<file path="src/rtl/pipe_host_bridge.sv">
// Host-side access bridge: lets a host read/write instruction and data memory while the
// pipelined datapath is frozen, and hands both memory ports back to the datapath otherwise.
`timescale 1ns/1ps
module pipe_host_bridge #(
    parameter int DATA_W  = 32,
    parameter int IMEM_AW = 9,
    parameter int DMEM_AW = 8,
    parameter int RD_LAT  = 1
) (
    input  logic               clk,
    input  logic               rst,
    input  logic [31:0]        host_cmd,
    input  logic [31:0]        host_addr,
    input  logic [DATA_W-1:0]  host_wdata,
    output logic [DATA_W-1:0]  host_rdata,
    output logic [31:0]        host_status,
    input  logic [IMEM_AW-1:0] cpu_pc,
    input  logic [DMEM_AW-1:0] cpu_daddr,
    input  logic               cpu_dwe,
    input  logic [DATA_W-1:0]  cpu_dwdata,
    output logic [IMEM_AW-1:0] imem_addr,
    output logic [DATA_W-1:0]  imem_din,
    output logic               imem_we,
    input  logic [DATA_W-1:0]  imem_dout,
    output logic [DMEM_AW-1:0] dmem_addr,
    output logic [DATA_W-1:0]  dmem_din,
    output logic               dmem_we,
    input  logic [DATA_W-1:0]  dmem_dout,
    output logic               cpu_run
);

    typedef enum logic [1:0] {
        ST_IDLE    = 2'd0,
        ST_CAPTURE = 2'd1,
        ST_ACCESS  = 2'd2,
        ST_DONE    = 2'd3
    } state_e;

    localparam logic [2:0] LAST_CNT = 3'(RD_LAT);

    state_e            state_q;
    logic              go_meta_q, go_sync_q, go_prev_q;
    logic [31:0]       addr_q;
    logic [DATA_W-1:0] wdata_q, rdata_q;
    logic              write_q, tgt_dmem_q;
    logic [2:0]        acc_cnt_q;
    logic [15:0]       count_q;
    logic              err_cpu_q, err_addr_q, busy_q, done_q;
    logic              imem_we_q, dmem_we_q;

    logic start, cpu_enable, addr_err, host_phase, unused_cmd;

    assign cpu_enable = host_cmd[7];
    assign start      = go_sync_q & ~go_prev_q;
    assign unused_cmd = ^{host_cmd[31:8], host_cmd[6:3]};

    // Any captured address bit above the selected memory's width makes the command illegal.
    assign addr_err = tgt_dmem_q ? ((addr_q >> DMEM_AW) != 32'd0)
                                 : ((addr_q >> IMEM_AW) != 32'd0);

    // NOTE: all state below resets asynchronously and is updated with non-blocking
    // assignments only, so every register samples the pre-edge values of its peers.
    always_ff @(posedge clk or posedge rst) begin
        if (rst) begin
            state_q    <= ST_IDLE;
            go_meta_q  <= 1'b0;
            go_sync_q  <= 1'b0;
            go_prev_q  <= 1'b0;
            addr_q     <= '0;
            wdata_q    <= '0;
            rdata_q    <= '0;
            write_q    <= 1'b0;
            tgt_dmem_q <= 1'b0;
            acc_cnt_q  <= '0;
            count_q    <= '0;
            err_cpu_q  <= 1'b0;
            err_addr_q <= 1'b0;
            busy_q     <= 1'b0;
            done_q     <= 1'b0;
            imem_we_q  <= 1'b0;
            dmem_we_q  <= 1'b0;
        end else begin
            go_meta_q <= host_cmd[0];
            go_sync_q <= go_meta_q;
            go_prev_q <= go_sync_q;
            imem_we_q <= 1'b0;
            dmem_we_q <= 1'b0;

            case (state_q)
                ST_IDLE: begin
                    if (start) begin
                        if (cpu_enable) begin
                            err_cpu_q <= 1'b1;
                        end else begin
                            addr_q     <= host_addr;
                            wdata_q    <= host_wdata;
                            write_q    <= host_cmd[1];
                            tgt_dmem_q <= host_cmd[2];
                            err_cpu_q  <= 1'b0;
                            err_addr_q <= 1'b0;
                            busy_q     <= 1'b1;
                            state_q    <= ST_CAPTURE;
                        end
                    end
                end
                ST_CAPTURE: begin
                    if (addr_err) begin
                        err_addr_q <= 1'b1;
                        busy_q     <= 1'b0;
                        done_q     <= 1'b1;
                        state_q    <= ST_DONE;
                    end else begin
                        acc_cnt_q <= '0;
                        imem_we_q <= write_q & ~tgt_dmem_q;
                        dmem_we_q <= write_q & tgt_dmem_q;
                        state_q   <= ST_ACCESS;
                    end
                end
                ST_ACCESS: begin
                    // Writes complete in one cycle; reads wait out the memory latency.
                    if (write_q || acc_cnt_q == LAST_CNT) begin
                        if (!write_q) begin
                            rdata_q <= tgt_dmem_q ? dmem_dout : imem_dout;
                        end
                        count_q <= count_q + 16'd1;
                        busy_q  <= 1'b0;
                        done_q  <= 1'b1;
                        state_q <= ST_DONE;
                    end else begin
                        acc_cnt_q <= acc_cnt_q + 3'd1;
                    end
                end
                ST_DONE: begin
                    if (!go_sync_q) begin
                        done_q  <= 1'b0;
                        state_q <= ST_IDLE;
                    end
                end
                default: state_q <= ST_IDLE;
            endcase
        end
    end

    // NOTE: the port steering is a pure mux off registered state, so the datapath keeps
    // zero-latency access to both memories whenever the host is not using them.
    assign host_phase = busy_q;
    assign imem_addr  = (host_phase && !tgt_dmem_q) ? addr_q[IMEM_AW-1:0] : cpu_pc;
    assign imem_din   = wdata_q;
    assign imem_we    = imem_we_q;
    assign dmem_addr  = (host_phase && tgt_dmem_q) ? addr_q[DMEM_AW-1:0] : cpu_daddr;
    assign dmem_din   = (host_phase && tgt_dmem_q) ? wdata_q : cpu_dwdata;
    assign dmem_we    = !rst && (host_phase ? dmem_we_q : cpu_dwe);

    assign cpu_run     = cpu_enable && (state_q == ST_IDLE);
    assign host_rdata  = rdata_q;
    assign host_status = {count_q, 8'd0, 2'd0, err_cpu_q, err_addr_q, state_q, done_q, busy_q};

endmodule

</file>
<file path="config.mk">
export PLATFORM = asap7
export DESIGN_NAME = pipe_host_bridge
export DESIGN_NICKNAME = d
export VERILOG_FILES = /design/src/rtl/pipe_host_bridge.sv
export SDC_FILE = /design/constraint.sdc
export NUM_CORES = 1
export LEC_CHECK = 0
export CORE_MARGIN = 1
export CORE_UTILIZATION = 64
export CORNER = TC
export DETAILED_ROUTE_END_ITERATION = 12
export DONT_BUFFER_PORTS = 1
export PLACE_DENSITY = 0.82
export SLEW_MARGIN = 20
export SYNTH_ARGS = -nofsm -noshare
export SYNTH_HDL_FRONTEND = slang
export SYNTH_SLANG_ARGS = --single-unit
</file>
<file path="constraint.sdc">
# times in ps, capacitances in fF
create_clock -name clk -period 740 [get_ports clk]
set_clock_uncertainty 20 [all_clocks]
set_input_delay 37 -clock clk [delete_from_list [all_inputs] [get_ports clk]]
set_output_delay 37 -clock clk [all_outputs]
set_load 0.5 [all_outputs]
</file>
==> flow_summary.yaml, run 1 <==
route:
  wl_per_cell_um: 2.45
  viasPerCell: 7.18
  drt_pre_antenna_iters: 4
  drc: 0
  dr_total_vias: 9614
  ant_nets: 0
  wl_um: 3280
  drt_first_iter_violations: 294
placed_design:
  io_buffers: 0
  gp_congestion: 0.599
  post-dp-hpwl_um: 1620
logic_synthesis:
  ys_ff_latch: 128
  synth_seq_area_share_pct: 48.4
  yosys.area_share.simple_pct: 18.3
  synthDistinctLibCells: 32
  synthesis.area_um2: 100
  synthAdderAreaFrac_pct: 0
  yosys_warnings: 1
  synth_compound_area_share_pct: 20.7
  synth_comb_area_leader: "compound AO/OA/AOI/OAI gates"
  synthXorXnorAreaFrac_pct: 1.98
  avgSynthCellArea_um2: 0.137
  synthCells: 730
clocking:
  numCtsBuffers: 17
  htreeDepth: 4
  clockRootBuffer: "BUFx4"
  cts.clk_slew.worst_paths_ps: 15
  clockBufferDepth: 2
  tritoncts: "built"
  post_cts_resized: 0
  cts_sinks: 128
  worstSkewPairLatency_ps: 85
min_path:
  hp-start: "host_cmd[0]"
  hold_end: "go_meta_q$_DFF_PP0_"
  hold_class: "primary input to register"
  hold_depth: 5
power_and_ir_drop:
  ir_worst_vdd_mv: 3.06
  power_mw: 1.07
  power_leakage_nw: 110
  p_per_area_nw_per_um2: 7650
sta:
  hold_viol_final: 0
  setup_viol: 0
  rsz0062_at_grt: "no"
  tns_ps: 0
  maxSlewHeadroom_pct: 18.8
  drv_slew: 0
  clock.fmax_mhz: 2120
  finalCritPeriodShare_pct: 63.8
  tightest_slew_ps: 260
  period_needed_ps: 472
cells_and_area:
  drive_above_1_share_pct: 45.5
  diodes: 0
  finalNetCount: 1448
  area_growth_pct: 38.9
global_routing:
  grt_max_degree: 128
  grt.total_usage_pct: 14.5
  overflow: 0
  grt_pass1_wl_um: 3900
  grt_pass1_vias: 7557
die:
  die_w_um: 14.5
  die_y_um: 14.5
  initial_core_util_pct: 64.7
  rows: 46
  io-pin-count: 360
  dieArea_um2: 211
  core_um2: 155
critical_path:
  crit_path_cell_trace: "OR2x2, BUFx3, NOR2x1, AO21x1"
  reg2reg_depth: 6
  worstPathArrival_ps: 415
  start_kind: "register"
  r2r_start: "state_q[0]$_DFFE_PP0P_"
  slowest_stage: "OR2x2"
  worst-r2r-setup-slack_ps: 330
  cp.required_ps: 683
  reg2reg_to: "imem_din[19]$_DFFE_PP0P_"
  crit_path_max_incr_delay_ps: 93
  worstSetupPathType: "register to output port"
  end_kind: "output port"
  path_max_fanout: 41
status:
  outcome: "finished, final reports clean"
run:
  cap_violations: 0
[layout make-up]
type | count | area [um^2]
clock buffer | 28 | 5.13
clock inverter | 2 | 0.146
fill | 471 | 15.7
inverter | 131 | 5.82
multi-input combinational | 413 | 41.1
sequential | 128 | 48.5
tap | 92 | 2.68
tie | 138 | 6.04
timing repair buffer | 407 | 29.8
[cell usage after synthesis (all sizes together)]
master | instances | share of area (%)
DFFASRHQN | 128 | 48
NAND2 | 69 | 6.1
TIELO | 1 | 0.044
AOI21 | 35 | 4.1
OA211 | 35 | 4.1
NOR2 | 55 | 4.8
OR3 | 44 | 3.9
TIEHI | 1 | 0.044
OA31 | 1 | 0.22
OA21 | 66 | 6.7
AO21 | 55 | 4.8
BUF | 56 | 4.8
OR2 | 3 | 0.35
AND3 | 5 | 0.44
INV | 131 | 5.8
AND5 | 4 | 0.47
AO221 | 3 | 0.44
AND2 | 8 | 0.70
XNOR2 | 12 | 2.0
OAI21 | 3 | 0.35
OR4 | 6 | 0.64
AND4 | 5 | 0.51
OR5 | 4 | 0.48
[worst max path at each step]
stage | start | end | slack, ps | cells past startpoint
after floorplan | rst | dmem_we | 168 | 2
after global placement | tgt_dmem_q$_DFFE_PP0P_ | dmem_din[1] | 364 | 4
after detailed placement | state_q[0]$_DFFE_PP0P_ | imem_din[23]$_DFFE_PP0P_ | 362 | 5
after CTS | tgt_dmem_q$_DFFE_PP0P_ | dmem_din[6] | 275 | 4
after global routing | tgt_dmem_q$_DFFE_PP0P_ | dmem_addr[2] | 246 | 4
final | tgt_dmem_q$_DFFE_PP0P_ | dmem_addr[2] | 268 | 4
[registers in the layout, summed over array words and instances (netlist names)]
| name | flops |
|---|---|
| imem_din | 32 |
| err_cpu_q | 1 |
| imem_we | 1 |
| count_q | 16 |
| done_q | 1 |
| addr_q | 32 |
| dmem_we_q | 1 |
| go_prev_q | 1 |
| err_addr_q | 1 |
| tgt_dmem_q | 1 |
| write_q | 1 |
| acc_cnt_q | 3 |
| go_meta_q | 1 |
| state_q | 2 |
| go_sync_q | 1 |
| busy_q | 1 |
| host_rdata | 32 |
[worst max-delay path: cells and delay by family (launching register included)]
kind                   cells  cell delay [ps]
AND/OR/NAND/NOR            2              124
AO/OA/AOI/OAI              1               28
buffers and inverters      1               90
flip-flops                 1               78
[logic make-up (layout without fill, tap and decap cells)]
group,count (synthesis),after routing
and+or+nand+nor,203,203
AOI/OAI and AO/OA,198,198
buffers and inverters,187,568
DFF,128,128
xor gates and xnor gates,12,12
other,2,138
[routing by layer]
| metal | up-vias | track usage, % | wire [um] |
|---|---|---|---|
| M7 | - | 0 | 1 |
| M5 | 4 | 6.59 | 253 |
| M6 | 2 | 0 | 0 |
| M1 | 3214 | - | - |
| M3 | 1243 | 29.9 | 1680 |
| M4 | 265 | 5.77 | 536 |
| M2 | 4886 | 29.1 | 814 |
[timing repair]
item                       in CTS  in global routing
setup buffers                   0                  0
hold endpoints to repair      229                101
hold buffers                  191                211
setup endpoints to repair       0                  0
[placed cells by master (no fill, tap or decap)]
cell type / instances
AND2x2: 8
AND3x1: 5
AND4x1: 5
AND5x1: 4
AO21x1: 55
AO221x1: 3
AOI21x1: 35
BUFx10: 21
BUFx2: 405
BUFx3: 4
BUFx4: 1
BUFx6f: 1
BUFx8: 3
DFFASRHQNx1: 128
INVx1: 126
INVx2: 4
INVx3: 3
NAND2x1: 68
NAND2x2: 1
NOR2x1: 55
OA211x2: 35
OA21x2: 66
OA31x2: 1
OAI21x1: 3
OR2x2: 2
OR2x6: 1
OR3x1: 43
OR3x2: 1
OR4x1: 4
OR4x2: 2
OR5x1: 3
OR5x2: 1
TIEHIx1: 128
TIELOx1: 10
XNOR2x1: 4
XNOR2x2: 8
[metrics by stage]
| step | instance area (um^2) | std cells | hold slack (ps) | utilization (%) | setup slack (ps) |
|---|---|---|---|---|---|
| after floorplan | 106 | 866 | 6.62 | - | 168 |
| after global placement | 105 | 907 | 0.611 | 67.5 | 364 |
| after detailed placement | 105 | 907 | 0.588 | 67.5 | 362 |
| after CTS | 124 | 1128 | -65.8 | 79.9 | 275 |
| after global routing | 139 | 1339 | 0.0999 | 89.8 | 246 |
| final | 139 | 1339 | 2.96 | 89.8 | 268 |
[power by group]
part / internal [mW] / switching, mW
clock network: 0.141 / 0.0786
registers: 0.336 / 0.0870
logic: 0.220 / 0.203
total: 0.697 / 0.369
Power figures use the tool's default switching activity.
==> run 2: changes to the inputs <==
Settings changed: ABC_AREA set to 1, CORE_UTILIZATION 64 to 57, PLACE_DENSITY 0.82 to 0.78.
Clock period 740 ps to 410 ps, I/O delays scaled along.
==> run 2 against run 1 <==
  * First-iteration DRC count rose by 18%
  * Synthesized area increased by 3.8%
  * Cell area rose by 4.7%
  * Combinational power rose by 140%
  * Non-clock buffer count up 41
  * Setup slack got worse by 230 ps
  * Critical endpoint is now dmem_din[2]
  * Sequential power grew 68%
  * Global-route usage shrank 2.3 points
  * Count of clock-buffer cells in the layout shrank 3
  * Largest power group is now combinational logic
==> flow_summary.yaml, run 2 <==
status:
  outcome: "finished, final reports clean"
critical_path:
  start_kind: "register"
  crit_path_cell_trace: "INVx2, NAND2x1, BUFx6f, NOR2x1, AO21x1"
  path_max_fanout: 80
  critPathTopFamily: "buffers and inverters"
  crit_path_max_incr_delay_ps: 65
  worstSetupPathType: "register to output port"
  worstPathArrival_ps: 329
  end_kind: "output port"
  cp.required_ps: 370
  cp_num_buf_inv: 2
  slowest_stage: "DFFASRHQNx1"
sta:
  maxSlewHeadroom_pct: 33.4
  tns_ps: 0
  finalCritPeriodShare_pct: 90.1
  hold_viol_final: 0
  period_needed_ps: 369
  tightest_slew_ps: 213
  rsz0062_at_grt: "no"
  drv_slew: 0
  fin_ws_ps: 40.6
  setup_viol: 0
  clock.fmax_mhz: 2710
power_and_ir_drop:
  clockPowerShare_pct: 18.3
  power_leakage_nw: 106
  p_per_area_nw_per_um2: 14500
  switching_share_pct: 36.2
  power_mw: 2.11
  ir_worst_vdd_mv: 5.27
  intPower_mw: 1.34
  sequentialPowerShare_pct: 33.7
  power.net_switching_mw: 0.763
  combPwrFrac_pct: 48.0
cells_and_area:
  fill_cells: 714
  regArea_um2: 48.5
  final_cells: 1432
  area_growth_pct: 40.0
  final_common_cell: "BUFx2"
  drive_above_1_share_pct: 43.5
  final_area_um2: 146
  finalNetCount: 1533
  final_cell_mix: "BUFx2, AO21x1, DFFASRHQNx1, TIEHIx1, NOR2x1"
  multi_input_area_um2: 45.2
  diodes: 0
die:
  die_w_um: 15.5
  core_um2: 178
  initial_core_util_pct: 58.5
  dieArea_um2: 241
  io-pin-count: 360
  die_y_um: 15.5
  rows: 49
logic_synthesis:
  ys_ff_latch: 128
  synth_seq_area_share_pct: 46.6
  synth_top_area_share_pct: 46.6
  synthesis.area_um2: 104
  synthXorXnorAreaFrac_pct: 1.71
  yosys_warnings: 1
  yosys.area_share.simple_pct: 24.1
  synthCells: 776
  yosysTopAreaCell: "DFFASRHQNx1"
  synthDistinctLibCells: 32
  synth_flop_cell: "DFFASRHQNx1"
  yosysMostFrequentCell: "AO21x1"
  synth_compound_area_share_pct: 17.7
  synthTopCellsByArea: "DFFASRHQNx1, AO21x1, NOR2x1, AND3x1, INVx1"
  synth_comb_area_leader: "simple AND/OR/NAND/NOR gates"
  avgSynthCellArea_um2: 0.134
  synth_common_cells: "AO21x1, DFFASRHQNx1, NOR2x1, INVx1, AND3x1"
  synthAdderAreaFrac_pct: 0
  async_flop_share_pct: 100
clocking:
  clockBufferDepth: 2
  htreeDepth: 4
  cts.clk_slew.worst_paths_ps: 15
  numCtsBuffers: 17
  tritoncts: "built"
  worstSkewPairLatency_ps: 83
  clockRootBuffer: "BUFx4"
  cts_sinks: 128
route:
  wl_m4_um: 450
  ant_nets: 0
  drc: 0
  wl_um: 3060
  wl_per_cell_um: 2.13
  dr_total_vias: 9618
  viasPerCell: 6.72
  m3_wirelength_um: 1500
  wl_m2_um: 861
  drt_pre_antenna_iters: 5
  drt_first_iter_violations: 346
global_routing:
  grt_pass1_wl_um: 3770
  grt.total_usage_pct: 12.2
  grt_pass1_vias: 7641
  overflow: 0
  grt_max_degree: 81
placed_design:
  gp_congestion: 0.563
  dpl.cell_count: 963
  post-dp-hpwl_um: 1670
  placed_area_um2: 109
  post-place-ws_ps: 88.2
  io_buffers: 0
run:
  cap_violations: 0
min_path:
  hold_class: "primary input to register"
-- run 2: changes by cell type in the layout (fill, tap and decap cells not counted), moves of 34 or more --
cell,previous run,this run
AND3x1,5,74
AO21x1,55,152
NOR2x1,55,103
OA21x2,66,3
NAND2x1,68,29
OR3x1,43,4
OA211x2,35,1
-- run 2: cell type report --
cell class / count / share of cell area [%]
flip-flops and latches: 128 / 33.3
multi-input cells: 480 / 31.0
repair buffers: 448 / 22.6
tie cells: 138 / 4.14
inverters: 108 / 3.39
clock buffers: 25 / 3.12
well taps: 98 / 1.96
clock inverters: 7 / 0.390
-- run 2: cell families (layout without fill, tap and decap cells) --
kind of cell | after synthesis | in the layout
simple gates | 269 | 269
compound gates | 200 | 200
buf+inv | 166 | 588
flops | 128 | 128
xor+xnor | 11 | 11
other cells | 2 | 138
-- run 2: path summary, 6_finish.rpt --
check                      slack (ps)                          to                    from  cells past startpoint
max                                41                 dmem_din[2]      busy_q$_DFFE_PP0P_                      5
min                                 2     imem_din[9]$_DFFE_PP0P_           host_wdata[9]                      6
max reg2reg                        48  host_rdata[22]$_DFFE_PP0P_  state_q[1]$_DFFE_PP0P_                      8
min reg2reg                        27         go_sync_q$_DFF_PP0_     go_meta_q$_DFF_PP0_                      1
max in group asynchronous         256     imem_din[7]$_DFFE_PP0P_                     rst                      7
min in group asynchronous          14      addr_q[23]$_DFFE_PP0P_                     rst                      7
-- run 2: power by group through the flow --
stage | Sequential, mW | Clock (mW) | Combinational, mW
2_1_floorplan | 0.695 | 0 | 0.661
3_3_place_gp | 0.711 | 0 | 0.687
3_5_place_dp | 0.715 | 0 | 0.692
4_1_cts | 0.708 | 0.383 | 0.839
5_1_grt | 0.718 | 0.397 | 1.06
6_report | 0.710 | 0.384 | 1.01
-- run 2: repair_timing --
action / in CTS / in global routing
gates resized for setup: 0 / 0
setup buffers: 0 / 2
setup endpoints to repair: 0 / 32
hold endpoints to repair: 229 / 94
hold buffers: 202 / 233
-- run 2: worst min-delay path, delay by kind of cell --
kind / cells / cell delay (ps)
and+or+nand+nor: 1 / 14
buffers and inverters: 4 / 67
AOI/OAI and AO/OA: 1 / 17
-- run 2: metrics by stage --
step,hold slack [ps],utilization [%]
after floorplan,-9.88,-
after global placement,-13.8,61.1
after detailed placement,-13.8,61.1
after CTS,-82.2,72.2
after global routing,-2.51,81.9
final,2.28,81.9
-- run 2: per-layer routing --
layer	share of wire, %	GRT usage (%)
M2	28	25.5
M3	49	24.0
M4	15	5.10
M5	7.7	5.50
M6	0.033	0
M7	0.29	0
==> run 3: changes to the inputs <==
==> constraint.sdc (replaced) <==
# times in ps, capacitances in fF
create_clock -name clk -period 410 [get_ports clk]
set_clock_uncertainty 20 [all_clocks]
set_input_delay 61.5 -clock clk [delete_from_list [all_inputs] [get_ports clk]]
set_output_delay 61.5 -clock clk [all_outputs]
set_load 0.5 [all_outputs]
==> run 3 against run 2 <==
  * Sequential share of layout area up 4.3 points
  * Register-to-register slack improved by 29 ps
  * Setup slack got worse by 24 ps
  * Critical path depth did not move
  * Flip-flop and latch count unchanged
  * Utilization down 9.4 points
  * Via count is 16% lower
  * Combinational power decreased by 22%
  * Global-route usage is essentially flat
  * Fmax decreased by 6.2%
  * Final cell count fell by 16%
  * Non-clock buffer count decreased by 232
==> flow_summary.yaml, run 3 (synthesis gave the netlist of run 2 again) <==
power_and_ir_drop:
  p_per_area_nw_per_um2: 14600
  power_leakage_nw: 88.6
  power_mw: 1.88
  ir_worst_vdd_mv: 4.90
route:
  drt_first_iter_violations: 278
  wl_um: 2450
  wl_per_cell_um: 2.05
  ant_nets: 0
  viasPerCell: 6.73
  drt_pre_antenna_iters: 4
  dr_total_vias: 8077
  drc: 0
global_routing:
  grt_max_degree: 68
  globalRoutem3Util_pct: 23.8
  busiest_layer: "M2"
  m4_usage_pct: 5.24
  overflow: 0
  grt_pass1_wl_um: 3810
  grt.total_usage_pct: 12.2
  grt_pass1_vias: 7635
  m2_usage_pct: 26.0
sta:
  clock.fmax_mhz: 2540
  period_needed_ps: 394
  tns_ps: 0
  setup_viol: 0
  rsz0062_at_grt: "no"
  holdWs_ps: 3.48
  finalCritPeriodShare_pct: 96.1
  tightest_slew_ps: 225
  maxSlewHeadroom_pct: 29.6
  hold_viol_final: 0
  drv_slew: 0
placed_design:
  io_buffers: 0
  placed_area_um2: 109
  post-dp-hpwl_um: 1680
  gp_congestion: 0.560
critical_path:
  end_kind: "output port"
  worstPathArrival_ps: 312
  worstSetupPathType: "register to output port"
  reg2reg_depth: 6
  start_kind: "register"
  cp.required_ps: 329
  path_max_fanout: 42
clocking:
  worstSkewPairLatency_ps: 83
  cts.clk_slew.worst_paths_ps: 14
  tritoncts: "built"
  numCtsBuffers: 17
  htreeDepth: 4
  clockRootBuffer: "BUFx4"
  clockBufferDepth: 2
  cts_setup_buffers: 0
  cts_sinks: 128
cells_and_area:
  drive_above_1_share_pct: 31.7
  finalNetCount: 1301
  fin_util_pct: 72.5
  final_area_um2: 129
  final_common_cell: "BUFx2"
  diodes: 0
  area_growth_pct: 24.0
  fill_cells: 865
  final_cell_mix: "BUFx2, AO21x1, DFFASRHQNx1, TIEHIx1, NOR2x1"
die:
  core_um2: 178
  initial_core_util_pct: 58.5
  die_w_um: 15.5
  die_y_um: 15.5
  io-pin-count: 360
  dieArea_um2: 241
  rows: 49
min_path:
  hold_depth: 4
  hold_class: "primary input to register"
status:
  outcome: "finished, final reports clean"
run:
  cap_violations: 0
run 3: cell types whose count changed in the layout (fill, tap and decap cells not counted), sizes merged:
| cell | previous run | this run |
|---|---|---|
| INV | 115 | 114 |
| BUF | 473 | 242 |
run 3: metal layers:
metal	wire length, um	vias up
M6	0	0
M1	-	2953
M7	0	-
M4	354	214
M2	763	4144
M3	1160	766
M5	180	0
run 3: area by class of cell:
type,count,area (um^2),area share (%)
flip-flops and latches,128,48.5,37.6
repair buffers,216,16.1,12.5
clock inverters,6,0.510,0.396
tie cells,138,6.04,4.68
clock buffers,26,4.75,3.68
inverters,108,4.94,3.83
multi-input cells,480,45.3,35.1
well taps,98,2.86,2.22
run 3: per-stage QoR:
step | std cells | setup WS (ps)
4_1_cts | 1196 | 1.32
3_3_place_gp | 964 | 88.3
2_1_floorplan | 912 | 68.2
6_report | 1200 | 16.1
3_5_place_dp | 964 | 86.9
5_1_grt | 1200 | 7.31
run 3: power breakdown:
part	switching (mW)	total [mW]	leakage, nW	internal [mW]
logic	0.412	0.789	59.6	0.377
clock network	0.148	0.388	7.53	0.240
registers	0.121	0.701	21.5	0.581
run 3: final timing paths:
kind	slack (ps)	start	end
worst min-delay path	3	host_cmd[7]	state_q[0]$_DFFE_PP0P_
max in group asynchronous	246	rst	acc_cnt_q[1]$_DFFE_PP0P_
worst min register to register	27	go_meta_q$_DFF_PP0_	go_sync_q$_DFF_PP0_
worst max-delay path	16	busy_q$_DFFE_PP0P_	dmem_din[19]
min in group asynchronous	16	rst	count_q[12]$_DFFE_PP0P_
worst max register to register	77	state_q[1]$_DFFE_PP0P_	host_rdata[6]$_DFFE_PP0P_
run 3: critical path: stages, from the launching register on:
cell,delay (ps)
DFFASRHQNx1,65
INVx2,26
NAND2x2,35
BUFx6f,45
NOR2x1,20
AO21x1,25
run 3: what timing repair did:
action,in CTS,in global routing
endpoints found under the setup margin,0,31
endpoints found under the hold margin,103,4
gates resized for setup,0,1
hold buffers,200,4
